## config.mk

```make
export PLATFORM = asap7
export DESIGN_NAME = mux_2x1_arbiter
export DESIGN_NICKNAME = d
export VERILOG_FILES = /design/src/rtl/arb_pkg.sv /design/src/rtl/mux_2x1.sv /design/src/rtl/mux_2x1_arbiter.sv
export SDC_FILE = /design/constraint.sdc
export NUM_CORES = 1
export LEC_CHECK = 0
export CAP_MARGIN = 20
export CORE_MARGIN = 1.5
export CORE_UTILIZATION = 50
export CORNER = BC
export DETAILED_ROUTE_END_ITERATION = 8
export DONT_BUFFER_PORTS = 1
export GPL_ROUTABILITY_DRIVEN = 0
export PLACE_DENSITY_LB_ADDON = 0.12
export SLEW_MARGIN = 20
export SYNTH_ARGS = -nofsm -noshare
export SYNTH_HDL_FRONTEND = slang
export SYNTH_SLANG_ARGS = --single-unit
```

## constraint.sdc

```tcl
# times in ps, capacitances in fF
create_clock -name clk -period 346 [get_ports clk]
set_input_delay 34.6 -clock clk [delete_from_list [all_inputs] [get_ports clk]]
set_output_delay 34.6 -clock clk [all_outputs]
set_load 2 [all_outputs]
```

## src/rtl/arb_pkg.sv

```systemverilog
// Shared types for the two-requester arbiter.
// Holds FSM state encodings and the side record used for tie-breaking.
package arb_pkg;

  localparam int CNT_W = 8;

  typedef enum logic [1:0] {
    IDLE  = 2'b00,
    GNT_A = 2'b01,
    GNT_B = 2'b10
  } state_e;

  typedef enum logic {
    SIDE_A = 1'b0,
    SIDE_B = 1'b1
  } side_e;

endpackage

```

## src/rtl/mux_2x1.sv

```systemverilog
// Single-bit 2:1 multiplexer.
// Ports: a_i/b_i data in, sel_i (0=a, 1=b), y_o selected bit.
module mux_2x1 (
  input  logic a_i,
  input  logic b_i,
  input  logic sel_i,
  output logic y_o
);

  assign y_o = sel_i ? b_i : a_i;

endmodule

```

## src/rtl/mux_2x1_arbiter.sv

```systemverilog
// Fair two-requester arbiter driving a registered shared 2:1 data path.
// Ports: clk, rst_n, req_a/req_b, a/b data; gnt_a/gnt_b, sel, y, y_valid.
module mux_2x1_arbiter #(
  parameter int WIDTH    = 8,
  parameter int MAX_HOLD = 4
) (
  input  logic             clk,
  input  logic             rst_n,
  input  logic             req_a,
  input  logic             req_b,
  input  logic [WIDTH-1:0] a,
  input  logic [WIDTH-1:0] b,
  output logic             gnt_a,
  output logic             gnt_b,
  output logic             sel,
  output logic [WIDTH-1:0] y,
  output logic             y_valid
);

  import arb_pkg::*;

  localparam logic [CNT_W-1:0] HOLD_LAST =
    CNT_W'(MAX_HOLD - 1);

  state_e           state_q, state_d;
  logic [CNT_W-1:0] hold_q, hold_d;
  side_e            last_q, last_d;
  logic             hold_max;

  logic [WIDTH-1:0] mux_y;
  logic [WIDTH-1:0] y_q;
  logic             y_valid_q;

  always_ff @(posedge clk or negedge rst_n) begin
    if (!rst_n) begin
      state_q <= IDLE;
      hold_q  <= '0;
      last_q  <= SIDE_B;
    end else begin
      state_q <= state_d;
      hold_q  <= hold_d;
      last_q  <= last_d;
    end
  end

  assign hold_max = (hold_q == HOLD_LAST);

  always_comb begin
    state_d = state_q;
    unique case (state_q)
      IDLE: begin
        if (req_a && req_b)
          state_d = (last_q == SIDE_B) ? GNT_A : GNT_B;
        else if (req_a)
          state_d = GNT_A;
        else if (req_b)
          state_d = GNT_B;
      end
      GNT_A: begin
        if (!req_a)
          state_d = req_b ? GNT_B : IDLE;
        else if (req_b && hold_max)
          state_d = GNT_B;
      end
      GNT_B: begin
        if (!req_b)
          state_d = req_a ? GNT_A : IDLE;
        else if (req_a && hold_max)
          state_d = GNT_A;
      end
      default: state_d = IDLE;
    endcase
  end

  // Counter runs in any grant state; it saturates so a
  // lone owner is preempted at once when contention starts.
  always_comb begin
    hold_d = hold_q;
    last_d = last_q;
    if (state_d != state_q || state_q == IDLE)
      hold_d = '0;
    else if (!hold_max)
      hold_d = hold_q + 1'b1;
    if (state_d != state_q) begin
      if (state_d == GNT_A)
        last_d = SIDE_A;
      else if (state_d == GNT_B)
        last_d = SIDE_B;
    end
  end

  always_comb begin
    gnt_a = 1'b0;
    gnt_b = 1'b0;
    sel   = 1'b0;
    unique case (1'b1)
      (state_q == GNT_A): gnt_a = 1'b1;
      (state_q == GNT_B): begin
        gnt_b = 1'b1;
        sel   = 1'b1;
      end
      default: ;
    endcase
  end

  for (genvar i = 0; i < WIDTH; i++) begin : g_mux
    mux_2x1 u_mux (
      .a_i  (a[i]),
      .b_i  (b[i]),
      .sel_i(sel),
      .y_o  (mux_y[i])
    );
  end

  // y only loads while a grant is live, so it holds otherwise.
  always_ff @(posedge clk or negedge rst_n) begin
    if (!rst_n) begin
      y_q       <= '0;
      y_valid_q <= 1'b0;
    end else begin
      y_valid_q <= gnt_a | gnt_b;
      if (gnt_a | gnt_b)
        y_q <= mux_y;
    end
  end

  assign y       = y_q;
  assign y_valid = y_valid_q;

endmodule

```

## asap7_excerpts/config.mk

```make
# Excerpt of asap7/config.mk
# A value set with ?= is a default, which the design's own settings replace.
export DONT_USE_CELLS          = *x1p*_ASAP7* *xp*_ASAP7*
export DONT_USE_CELLS          += SDF* ICG*
export MIN_ROUTING_LAYER       ?= M2
export MIN_CLK_ROUTING_LAYER   ?= M4
export MAX_ROUTING_LAYER       ?= M7
```

## asap7_excerpts/tech.lef

```lef
# Excerpt of asap7/lef/asap7_tech_1x_201209.lef
LAYER M2
  TYPE ROUTING ;
  DIRECTION HORIZONTAL ;
  WIDTH 0.018 ;
  PITCH 0.045 0.036 ;
END M2
LAYER M3
  TYPE ROUTING ;
  DIRECTION VERTICAL ;
  PITCH 0.036 ;
  WIDTH 0.018 ;
END M3
LAYER M4
  TYPE ROUTING ;
  DIRECTION HORIZONTAL ;
  PITCH 0.048 ;
  WIDTH 0.024 ;
END M4
LAYER M5
  TYPE ROUTING ;
  DIRECTION VERTICAL ;
  PITCH 0.048 ;
  WIDTH 0.024 ;
END M5
LAYER M6
  TYPE ROUTING ;
  DIRECTION HORIZONTAL ;
  PITCH 0.064 ;
  WIDTH 0.032 ;
END M6
LAYER M7
  TYPE ROUTING ;
  DIRECTION VERTICAL ;
  PITCH 0.064 ;
  WIDTH 0.032 ;
  TYPE ROUTING ;
  DIRECTION VERTICAL ;
END M7
# Excerpt of asap7/lef/asap7sc7p5t_28_R_1x_220121a.lef
SITE asap7sc7p5t
  CLASS CORE ;
  SIZE 0.054 BY 0.270 ;
END asap7sc7p5t
```

## asap7_excerpts/setRC.tcl

```tcl
# Excerpt of asap7/setRC.tcl
# kohm/um and fF/um, for estimates until the routed wires are extracted.
set_layer_rc -layer M2 -resistance 4.62311E-02 -capacitance 1.84542E-01
set_layer_rc -layer M3 -resistance 3.63251E-02 -capacitance 1.53955E-01
set_layer_rc -layer M4 -resistance 2.03083E-02 -capacitance 1.89434E-01
set_layer_rc -layer M5 -resistance 1.93005E-02 -capacitance 1.71593E-01
set_layer_rc -layer M6 -resistance 1.18619E-02 -capacitance 1.76146E-01
set_layer_rc -layer M7 -resistance 1.25311E-02 -capacitance 1.47030E-01
set_wire_rc -signal -resistance 3.23151E-02 -capacitance 1.73323E-01
set_wire_rc -clock -resistance 5.13971E-02 -capacitance 1.44549E-01
```

## asap7_excerpts/cells.lib

```liberty
/* Parts of the Liberty data used for synthesis and timing (excerpt, values as in the source).
   Cells: for some kinds of gate, the type with the most total area after synthesis (run 1). It also
   covers part of the worst setup path after layout (run 1). Some of that path's arcs have their
   delay table, with only the index points near the path's slews and loads. All files have the units
   and conditions of the first. Other cells, attributes and tables are omitted. */
/* asap7/lib/NLDM/asap7sc7p5t_INVBUF_RVT_FF_nldm_220122.lib.gz */
library (asap7sc7p5t_INVBUF_RVT_FF_nldm_211120) {
  delay_model : table_lookup;
  capacitive_load_unit (1,ff);
  leakage_power_unit : "1pW";
  time_unit : "1ps";
  voltage_unit : "1V";
  nom_temperature : 0;
  nom_voltage : 0.77;
  operating_conditions (PVT_0P77V_0C) {
    process : 1;
    temperature : 0;
    voltage : 0.77;
  }
  lu_table_template (delay_template_7x7_x1) {
    variable_1 : input_net_transition;
    variable_2 : total_output_net_capacitance;
  }
  cell (INVx1_ASAP7_75t_R) {
    area : 0.04374;
    pin (Y) {
      direction : output;
      function : "!A";
      timing () {
        related_pin : "A";
        timing_sense : negative_unate;
        timing_type : combinational;
        cell_fall (delay_template_7x7_x1) {
          index_1 ("80, 160");
          index_2 ("5.76, 11.52");
          values ( \
            "35.6269, 53.035", \
            "45.8437, 69.4384" \
          );
        }
      }
    }
    pin (A) {
      direction : input;
      capacitance : 0.683716;
    }
  }
}
/* asap7/lib/NLDM/asap7sc7p5t_OA_RVT_FF_nldm_211120.lib.gz */
library (asap7sc7p5t_OA_RVT_FF_nldm_211120) {
  cell (OA211x2_ASAP7_75t_R) {
    area : 0.11664;
    leakage_power () {
      value : 109.87;
    }
    pin (Y) {
      direction : output;
      function : "(A1 * B * C) + (A2 * B * C)";
    }
    pin (A1) {
      direction : input;
      capacitance : 0.541166;
    }
    pin (A2) {
      direction : input;
      capacitance : 0.570419;
    }
    pin (B) {
      direction : input;
      capacitance : 0.437017;
    }
    pin (C) {
      direction : input;
      capacitance : 0.447261;
    }
  }
}
/* asap7/lib/NLDM/asap7sc7p5t_SIMPLE_RVT_FF_nldm_211120.lib.gz */
library (asap7sc7p5t_SIMPLE_RVT_FF_nldm_250407) {
  lu_table_template (delay_template_7x7) {
    variable_1 : input_net_transition;
    variable_2 : total_output_net_capacitance;
  }
  cell (AND2x2_ASAP7_75t_R) {
    area : 0.08748;
    pin (Y) {
      direction : output;
      function : "(A * B)";
      timing () {
        related_pin : "A";
        timing_sense : positive_unate;
        timing_type : combinational;
        cell_fall (delay_template_7x7) {
          index_1 ("20, 40, 80");
          index_2 ("2.88, 5.76, 11.52, 23.04");
          values ( \
            "22.0731, 25.917, 32.9184, 46.4411", \
            "27.4386, 31.3662, 38.4146, 51.9648", \
            "35.0937, 39.1746, 46.3279, 59.9448" \
          );
        }
      }
    }
    pin (A) {
      direction : input;
      capacitance : 0.565527;
    }
    pin (B) {
      direction : input;
      capacitance : 0.577011;
    }
  }
  cell (NAND2x1_ASAP7_75t_R) {
    area : 0.08748;
    cell_leakage_power : 73.0228;
    leakage_power () {
      value : 73.0228;
    }
    pin (Y) {
      direction : output;
      function : "(!A) + (!B)";
    }
    pin (A) {
      direction : input;
      capacitance : 1.07898;
    }
    pin (B) {
      direction : input;
      capacitance : 1.08055;
    }
  }
}
/* asap7/lib/NLDM/asap7sc7p5t_SEQ_RVT_FF_nldm_220123.lib */
library (asap7sc7p5t_SEQ_RVT_FF_nldm_220123) {
  lu_table_template (delay_template_7x7) {
    variable_1 : input_net_transition;
    variable_2 : total_output_net_capacitance;
  }
  cell (DFFASRHQNx1_ASAP7_75t_R) {
    area : 0.37908;
    leakage_power () {
      value : 190.671;
    }
    pin (QN) {
      direction : output;
      function : "IQN";
      timing () {
        related_pin : "CLK";
        timing_sense : non_unate;
        timing_type : rising_edge;
        cell_rise (delay_template_7x7) {
          index_1 ("20, 40");
          index_2 ("5.76, 11.52, 23.04");
          values ( \
            "60.2201, 76.7139, 107.432", \
            "64.1477, 80.6348, 111.372" \
          );
        }
      }
    }
    pin (CLK) {
      direction : input;
      capacitance : 0.503152;
    }
    pin (D) {
      direction : input;
      capacitance : 0.623429;
    }
    pin (RESETN) {
      direction : input;
      capacitance : 0.802909;
    }
    pin (SETN) {
      direction : input;
      capacitance : 1.16446;
    }
    ff (IQN,IQNN) {
      clear : "!SETN";
      clocked_on : "CLK";
      next_state : "!D";
      preset : "!RESETN";
    }
  }
}
```

# Cells and area after synthesis (run 1), for the excerpt's cell types
# synth_cells_by_type
lib_cell	n	area_um2
DFFASRHQNx1	20	7.582
OA211x2	11	1.283
NAND2x1	12	1.050
INVx1	15	0.656
AND2x2	6	0.525
types not in the excerpt (19)	66	6.605
all cells	130	17.700

# Cell delays on the worst setup path of the routed design (run 1)
# Loads are pin plus wire capacitance. Wire resistance can move a delay away from a plain table lookup.
# layout_launch
path_type	reg2out
launch_clk_at_ps	32.8
# layout_path_arcs
lib_cell	arc	edges	wire_delay_in_ps	in_slew_ps	fanout	output_load_fF	cell_delay_ps	t_out_ps
DFFASRHQNx1	CLK to QN	rise to rise	0.0	23.0	14	16.02	88.0	120.8
INVx1	A to Y	rise to fall	3.0	107.6	12	8.82	48.9	172.7
AND2x2	A to Y	fall to fall	1.2	69.8	4	6.73	37.9	211.8
# layout_capture
arrival_time_ps	213.0
required_time_ps	311.4
path_slack_ps	98.4

==> reports/metrics.yaml, run 1 <==
status:
  status: "complete, no violations"
setup_path:
  crit_family: "flip-flops"
  slowest_delay_ps: 88
  required_ps: 311
  cp-end-kind: "output port"
  path_buf_inv: 1
  critical_path_class: "reg2out"
  slowest_stage: "DFFASRHQNx1"
  critical_path_arrival_ps: 213
  cp_max_fo: 14
  start_kind: "flip-flop"
  crit_chain: "INVx1 -> AND2x2"
sta:
  grt_setup_unrepaired: "no"
  timing.hold.ws_ps: 4.50
  setup_viol: 0
  worst_slew_margin_rel: 0.663
  finalClockSkew_ps: 2.95
  finalMaxSlewViolations: 0
  fmax_mhz: 4040
  fin_crit_ps: 248
  tightest_slew_ps: 108
  tns_ps: 0
  period_share: 0.716
  finalHoldViolations: 0
synth:
  synthSimpleGateAreaFrac: 0.250
  synth_top_cells_by_area: "DFFASRHQNx1 43%, OA211x2 7.2%, NAND2x1 5.9%, AOI21x1 5.3%, AO21x1 4.9%"
  yosysWarnings: 1
  yosysSeqAreaShare: 0.428
  synth_compound_area_frac: 0.235
  synth_ff_type: "DFFASRHQNx1"
  avgSynthCellArea_um2: 0.136
  async_flop_share: 1.00
  synth_cells: 130
  synth_comb_area_leader: "simple AND/OR/NAND/NOR gates"
  ys_seq_elements: 20
  synth.cell_area_um2: 17.7
  synth_area_leader_cell: "DFFASRHQNx1"
  yosys.area_share.xor_xnor: 0.0181
  synthAdderAreaFrac: 0
  synth_top_area_frac: 0.428
  ys_types: 24
floorplan:
  coreArea_um2: 33.4
  io_pins: 32
  core.rowCount: 21
  start_util: 0.530
  dieArea_um2: 80.1
  die_h_um: 8.95
  dieWidth_um: 8.95
clocking:
  cts_tree: "built"
  htreeDepth: 1
  cts.clk_slew.worst_paths_ps: 24
  postCtsSetupBuffers: 0
  clk_latency_ps: 34
  cts_sinks: 20
  clk_root_buffer_cell: "BUFx2"
  cts_buffer_depth: 2
  cts_buffers: 3
  cts_resized: 0
power_and_ir_drop:
  p_total_mw: 0.230
  p_leak_nw: 8.77
  ir_drop_uv: 7230
  pwr_density_cell_nw_per_um2: 11700
route:
  drtIter0Drc: 20
  routedWlPerCell_um: 1.69
  ant_nets: 0
  viasPerCell: 6.51
  num_vias: 1237
  firstDrtPassIters: 2
  routed_wl_um: 322
  drcViolationCount: 0
final_layout:
  final_nets: 170
  n_antenna_cell: 0
  stdcell_area_um2: 19.7
  layout-drive-gt1-share: 0.216
  final_util: 0.590
  layout_common_cells: "20 x DFFASRHQNx1, 20 x TIEHIx1, 15 x INVx1, 12 x NAND2x1, 11 x OA211x2"
  area_growth_syn_to_layout_pct: 11.2
worst_hold_path:
  hp-class: "in2async"
flow_run:
  drv_cap: 0
place:
  placed_area_um2: 19.3
  dpl.hpwl_um: 249
  io_buffers: 0
global_routing:
  grt_start_max_net_pins: 25
  grt_pass1_wl_um: 529
  grtUsageTotal: 0.0516
  grt_pass1_vias: 1137
  grt_overflow: 0
[per-stage QoR]
stage,setup slack [ps],instances
finish,98.4,190
global route,87.9,190
CTS,97.2,190
detailed placement,113,185
global placement,118,185
floorplan,176,149
[layer usage]
layer | global-route usage | routed length (um) | vias to the layer above
M3 | 0.0930 | 145 | 83
M2 | 0.115 | 120 | 671
M4 | 0.0255 | 36 | 22
M1 | - | - | 459
M7 | 0 | 0 | -
M5 | 0.0219 | 20 | 2
M6 | 0 | 0 | 0
[report_power, final]
group          switching, mW  internal (mW)
Clock                 0.0252         0.0119
Combinational         0.0455         0.0365
Sequential            0.0206         0.0899
[cell families (layout without fill, tap and decap cells)]
kind of cell,after synthesis,after routing
and+or+nand+nor,48,48
DFF,20,20
buffers and inverters,22,21
AOI/OAI and AO/OA,37,37
other,1,20
xor gates and xnor gates,2,2
[flip-flops by register name, summed over array words and instances (netlist names)]
name     flops
y            8
y_valid      1
hold_q       8
state_q      2
last_q       1
[path summary, 6_finish.rpt]
check,from,endpoint,slack [ps],cells after the start
setup / recovery,state_q[1]$_DFF_PN0_,gnt_b,98,2
hold / removal,rst_n,hold_q[1]$_DFFE_PN0P_,5,1
setup reg to reg,state_q[1]$_DFF_PN0_,hold_q[1]$_DFFE_PN0P_,111,4
hold reg to reg,hold_q[4]$_DFFE_PN0P_,hold_q[4]$_DFFE_PN0P_,52,2
max in group asynchronous,rst_n,last_q$_DFFE_PN1P_,311,1
min in group clk,a[1],y[1]$_DFFE_PN0P_,10,3
[area by class of cell]
type | count | area [um2]
multi-input combinational | 87 | 8.89
tie | 20 | 0.875
fill | 189 | 13.7
timing repair buffer | 3 | 0.233
tap | 42 | 1.22
clock buffer | 3 | 0.219
sequential | 20 | 7.58
inverter | 15 | 0.656
[synthesized netlist by cell type, types with 2 or more instances]
cell type / instances
BUFx2: 6
XOR2x2: 2
AND3x1: 7
AO21x1: 10
NAND2x1: 12
OR3x1: 7
AOI21x1: 8
INVx1: 15
NOR2x1: 9
AND4x2: 3
AND2x2: 6
DFFASRHQNx1: 20
OA211x2: 11
OAI21x1: 4
[timing repair]
item | in CTS | in global routing
hold buffers | 2 | 0
endpoints found under the setup margin | 0 | 0
endpoints found under the hold margin | 21 | 0
No activity file was read; power rests on OpenSTA's default activity.
==> run 2: changes to the inputs <==
==> constraint.sdc (replaced) <==
# times in ps, capacitances in fF
create_clock -name clk -period 223 [get_ports clk]
set_input_delay 22.3 -clock clk [delete_from_list [all_inputs] [get_ports clk]]
set_output_delay 22.3 -clock clk [all_outputs]
set_load 2 [all_outputs]
==> reports/metrics.yaml, run 2 (synthesis results as in run 1) <==
status:
  status: "complete, no violations"
setup_path:
  required_ps: 244  # -67 ps
  critical_path_arrival_ps: 202  # -11 ps
  critical_path_class: "reg2reg"
  reg2reg_to: "hold_q[1]$_DFFE_PN0P_"
  rr_worst_depth: 4  # unchanged
  cp_max_fo: 9  # -5
  timing.rr.start: "state_q[0]$_DFF_PN0_"
  cp-end-kind: "flip-flop"
  r2r_slack_ps: 43  # -69 ps
  start_kind: "flip-flop"
route:
  drcViolationCount: 0  # unchanged
  routedWlPerCell_um: 1.63  # -4.0%
  num_vias: 1244  # +0.57%
  firstDrtPassIters: 2  # unchanged
  ant_nets: 0  # unchanged
  drtIter0Drc: 21  # +5.0%
  viasPerCell: 6.19  # -4.9%
  routed_wl_um: 327  # +1.6%
place:
  io_buffers: 0  # unchanged
  dpl.hpwl_um: 244  # -2.1%
  placed_area_um2: 19.4  # +0.45%
  place_ws_ps: 47.8  # -65.1 ps
final_layout:
  layout_common_cells: "20 x DFFASRHQNx1, 20 x TIEHIx1, 15 x INVx1, 15 x BUFx2, 12 x NAND2x1"
  area_growth_syn_to_layout_pct: 15.8
  final_nets: 181  # +6.5%
  stdcell_area_um2: 20.5  # +4.1%
  n_antenna_cell: 0  # unchanged
  final_util: 0.614  # +0.0245
  layout-drive-gt1-share: 0.270  # +0.0542
global_routing:
  grt_pass1_wl_um: 532  # +0.57%
  grtUsageTotal: 0.0517  # +0.000186
  grt_pass1_vias: 1205  # +6.0%
  grt_overflow: 0  # unchanged
  grt_start_max_net_pins: 33  # +32%
clocking:
  ctsHoldBuffers: 12  # +10
  cts_tree: "built"
  cts_buffer_depth: 2  # unchanged
  cts.clk_slew.worst_paths_ps: 24  # about the same
  cts_resized: 0  # unchanged
  clk_root_buffer_cell: "BUFx2"
  clk_latency_ps: 33  # about the same
  postCtsSetupBuffers: 0  # unchanged
  cts_buffers: 3  # unchanged
  htreeDepth: 1  # unchanged
  cts_sinks: 20  # unchanged
sta:
  tightest_slew_ps: 73.7  # -34.1 ps
  fmax_mhz: 5550
  finalMaxSlewViolations: 0  # unchanged
  grt_setup_unrepaired: "no"
  finalClockSkew_ps: 2.33  # -0.619 ps
  setup_viol: 0  # unchanged
  fin_crit_ps: 180
  tns_ps: 0  # unchanged
  finalHoldViolations: 0  # unchanged
  worst_slew_margin_rel: 0.770  # +0.106
  period_share: 0.808
  worst_slack_ps: 42.8  # -55.6 ps
worst_hold_path:
  holdPathEnd: "y[7]$_DFFE_PN0P_"
  hold_depth: 3
  min_from: "b[7]"
  hp-class: "in2reg"
power_and_ir_drop:
  seqPwrFrac: 0.450  # -0.031
  p_sw_mw: 0.144  # +58%
  internal_power_mw: 0.219  # +58%
  p_sw_frac: 0.397  # -0.000443
  p_clk_frac: 0.158  # -0.004
  pwr_density_cell_nw_per_um2: 17700  # +52%
  ir_drop_uv: 11100  # +54%
  p_leak_nw: 9.29  # +5.9%
  power_frac_comb: 0.391  # +0.034
floorplan:
  io_pins: 32  # unchanged
  coreArea_um2: 33.4  # unchanged
  dieArea_um2: 80.1  # unchanged
  core.rowCount: 21  # unchanged
  die_h_um: 8.95  # unchanged
  dieWidth_um: 8.95  # unchanged
  start_util: 0.530  # unchanged
flow_run:
  drv_cap: 0  # unchanged
[run 2: power groups by stage]
stage	logic, mW	registers [mW]	clock network (mW)
finish	0.142	0.163	0.0574
global route	0.149	0.165	0.0618
CTS	0.143	0.163	0.0589
detailed placement	0.134	0.166	0
global placement	0.132	0.166	0
floorplan	0.128	0.162	0
[run 2: worst max-delay path by stage]
stage / startpoint / cells after the start / slack (ps) / to
6_report: state_q[0]$_DFF_PN0_ / 4 / 43 / hold_q[1]$_DFFE_PN0P_
5_1_grt: state_q[0]$_DFF_PN0_ / 4 / 37 / hold_q[1]$_DFFE_PN0P_
4_1_cts: state_q[0]$_DFF_PN0_ / 4 / 44 / hold_q[1]$_DFFE_PN0P_
3_5_place_dp: hold_q[2]$_DFFE_PN0P_ / 4 / 48 / hold_q[7]$_DFFE_PN0P_
3_3_place_gp: hold_q[0]$_DFFE_PN0P_ / 4 / 50 / hold_q[7]$_DFFE_PN0P_
2_1_floorplan: hold_q[0]$_DFFE_PN0P_ / 4 / 53 / hold_q[7]$_DFFE_PN0P_
[run 2: per-stage QoR]
| step | std cells | hold slack (ps) | total power, mW |
|---|---|---|---|
| after CTS | 201 | 1.09 | 0.365 |
| after detailed placement | 186 | 3.09 | 0.301 |
| after floorplan | 149 | -3.49 | 0.291 |
| final | 201 | 1.57 | 0.362 |
| after global routing | 201 | 0.250 | 0.376 |
| after global placement | 186 | 2.31 | 0.298 |
[run 2: final cells by class]
type / count / area, um2
Multi-Input combinational cell: 87 / 8.89
Sequential cell: 20 / 7.58
Tap cell: 42 / 1.22
Timing Repair Buffer: 14 / 1.05
Tie cell: 20 / 0.875
Inverter: 15 / 0.656
Fill cell: 180 / 12.9
Clock buffer: 3 / 0.219
[run 2: worst max-delay path, cell delays in order (launching register included)]
cell and delay, ps:
DFFASRHQNx1 66, INVx1 25, OR3x1 26, OAI22x1 24, OA211x2 25
[run 2: layer usage]
layer | vias to the layer above | routed length, um | GRT usage
M3 | 71 | 152 | 0.102
M7 | - | 0 | 0
M6 | 0 | 0 | 0
M4 | 21 | 29 | 0.0208
M5 | 0 | 26 | 0.0246
M2 | 671 | 118 | 0.107
M1 | 481 | - | -
==> run 3: changes to the inputs <==
==> constraint.sdc (replaced) <==
# times in ps, capacitances in fF
create_clock -name clk -period 190 [get_ports clk]
set_input_delay 19 -clock clk [delete_from_list [all_inputs] [get_ports clk]]
set_output_delay 19 -clock clk [all_outputs]
set_load 2 [all_outputs]
==> reports/metrics.yaml, run 3 (synthesis results as in run 1) <==
status:
  status: "complete, no violations"
final_layout:
  area_growth_syn_to_layout_pct: 22.7
  n_antenna_cell: 0  # unchanged
  final_nets: 195  # +7.7%
  final_common_cell: "BUFx2"
  n_fill_cell: 170  # -5.6%
  stdcell_area_um2: 21.7  # +5.9%
  layout-drive-gt1-share: 0.329  # +0.0590
  layout_common_cells: "24 x BUFx2, 20 x DFFASRHQNx1, 20 x TIEHIx1, 15 x INVx1, 12 x NAND2x1"
clocking:
  cts_sinks: 20  # unchanged
  htreeDepth: 1  # unchanged
  clk_root_buffer_cell: "BUFx2"
  cts.clk_slew.worst_paths_ps: 25  # about the same
  cts_buffer_depth: 2  # unchanged
  clk_latency_ps: 34  # about the same
  cts_tree: "built"
  cts_buffers: 3  # unchanged
setup_path:
  cp-end-kind: "output port"
  critical_path_class: "reg2out"
  start_kind: "flip-flop"
  required_ps: 171  # -73 ps
  critical_path_arrival_ps: 159  # -42 ps
  cp_max_fo: 31  # +22
sta:
  fin_crit_ps: 178
  tns_ps: 0  # unchanged
  tightest_slew_ps: 66.1  # -7.51 ps
  worst_slew_margin_rel: 0.793  # +0.0235
  fmax_mhz: 5610
  period_share: 0.938
  finalHoldViolations: 0  # unchanged
  worst_slack_ps: 11.7  # -31.0 ps
  setup_viol: 0  # unchanged
  grt_setup_unrepaired: "no"
  finalMaxSlewViolations: 0  # unchanged
  finalClockSkew_ps: 2.77  # +0.434 ps
floorplan:
  die_h_um: 8.95  # unchanged
  coreArea_um2: 33.4  # unchanged
  dieArea_um2: 80.1  # unchanged
  io_pins: 32  # unchanged
  core.rowCount: 21  # unchanged
  start_util: 0.530  # unchanged
  dieWidth_um: 8.95  # unchanged
global_routing:
  grt_overflow: 0  # unchanged
  grtUsageTotal: 0.0567  # +0.00497
  grt_start_max_net_pins: 32  # -3.0%
  grt_pass1_vias: 1265  # +5.0%
  grt_pass1_wl_um: 579  # +8.8%
route:
  wl_m4_um: 35  # +21%
  drtIter0Drc: 64  # +200%
  firstDrtPassIters: 2  # unchanged
  drcViolationCount: 0  # unchanged
  ant_nets: 0  # unchanged
  dr_wl_m3_um: 165  # +8.6%
  wirelength_m2_um: 130  # +10%
  viasPerCell: 6.16  # -0.50%
  routedWlPerCell_um: 1.65  # +1.5%
  num_vias: 1324  # +6.4%
  routed_wl_um: 355  # +8.6%
power_and_ir_drop:
  p_leak_nw: 10.3  # +11%
  ir_drop_uv: 12900  # +16%
  pwr_density_cell_nw_per_um2: 21200  # +20%
  p_total_mw: 0.460  # +27%
worst_hold_path:
  hp-class: "in2async"
place:
  io_buffers: 0  # unchanged
  dpl.hpwl_um: 266  # +8.8%
  place_ws_ps: 19.7  # -28.1 ps
  placed_area_um2: 19.9  # +2.4%
flow_run:
  drv_cap: 0  # unchanged
## run 3: changes by cell type in the layout (fill, tap and decap cells not counted), sizes merged
cell  before  now
BUF       17   31
## run 3: critical path, stage by stage, from the launching register on
cell         delay [ps]
DFFASRHQNx1          52
BUFx6f               25
AND2x2               26
BUFx6f               15
## run 3: layout make-up
| class | instances | area (um2) | share of cell area |
|---|---|---|---|
| Clock buffer | 3 | 0.219 | 0.0101 |
| Inverter | 15 | 0.656 | 0.0302 |
| Multi-Input combinational cell | 87 | 8.89 | 0.410 |
| Sequential cell | 20 | 7.58 | 0.349 |
| Tap cell | 42 | 1.22 | 0.0564 |
| Tie cell | 20 | 0.875 | 0.0403 |
| Timing Repair Buffer | 28 | 2.26 | 0.104 |
## run 3: per-layer routing
layer	vias to the layer above	GRT usage
M2	698	0.122
M6	0	0
M7	-	0
M1	509	-
M3	90	0.108
M4	25	0.0229
M5	2	0.0257
## run 3: final timing paths
kind,from,end,slack [ps],cells after the start
worst max register to register,hold_q[2]$_DFFE_PN0P_,state_q[0]$_DFF_PN0_,16,5
min in group clk,req_a,state_q[1]$_DFF_PN0_,5,2
worst max-delay path,state_q[0]$_DFF_PN0_,gnt_b,12,3
worst min-delay path,rst_n,hold_q[0]$_DFFE_PN0P_,2,2
max in group asynchronous,rst_n,last_q$_DFFE_PN1P_,156,2
worst min register to register,hold_q[4]$_DFFE_PN0P_,hold_q[4]$_DFFE_PN0P_,52,2
## run 3: repair_timing
action	4_1_cts	5_1_grt
setup endpoints to repair	2	0
hold buffers	21	0
resized for setup	0	0
endpoints found under the hold margin	31	0
setup buffers	1	0
## run 3: report_power, final
group | switching, mW | internal, mW
Combinational | 0.106 | 0.0952
Clock | 0.0476 | 0.0217
Sequential | 0.0265 | 0.164
Total | 0.180 | 0.281
## run 3: per-stage QoR
stage,hold WS [ps],util,cells
global route,1.61,0.651,215
finish,2.11,0.651,215
floorplan,-6.79,-,149
detailed placement,-0.268,0.595,190
CTS,2.11,0.651,215
global placement,-1.12,0.595,190
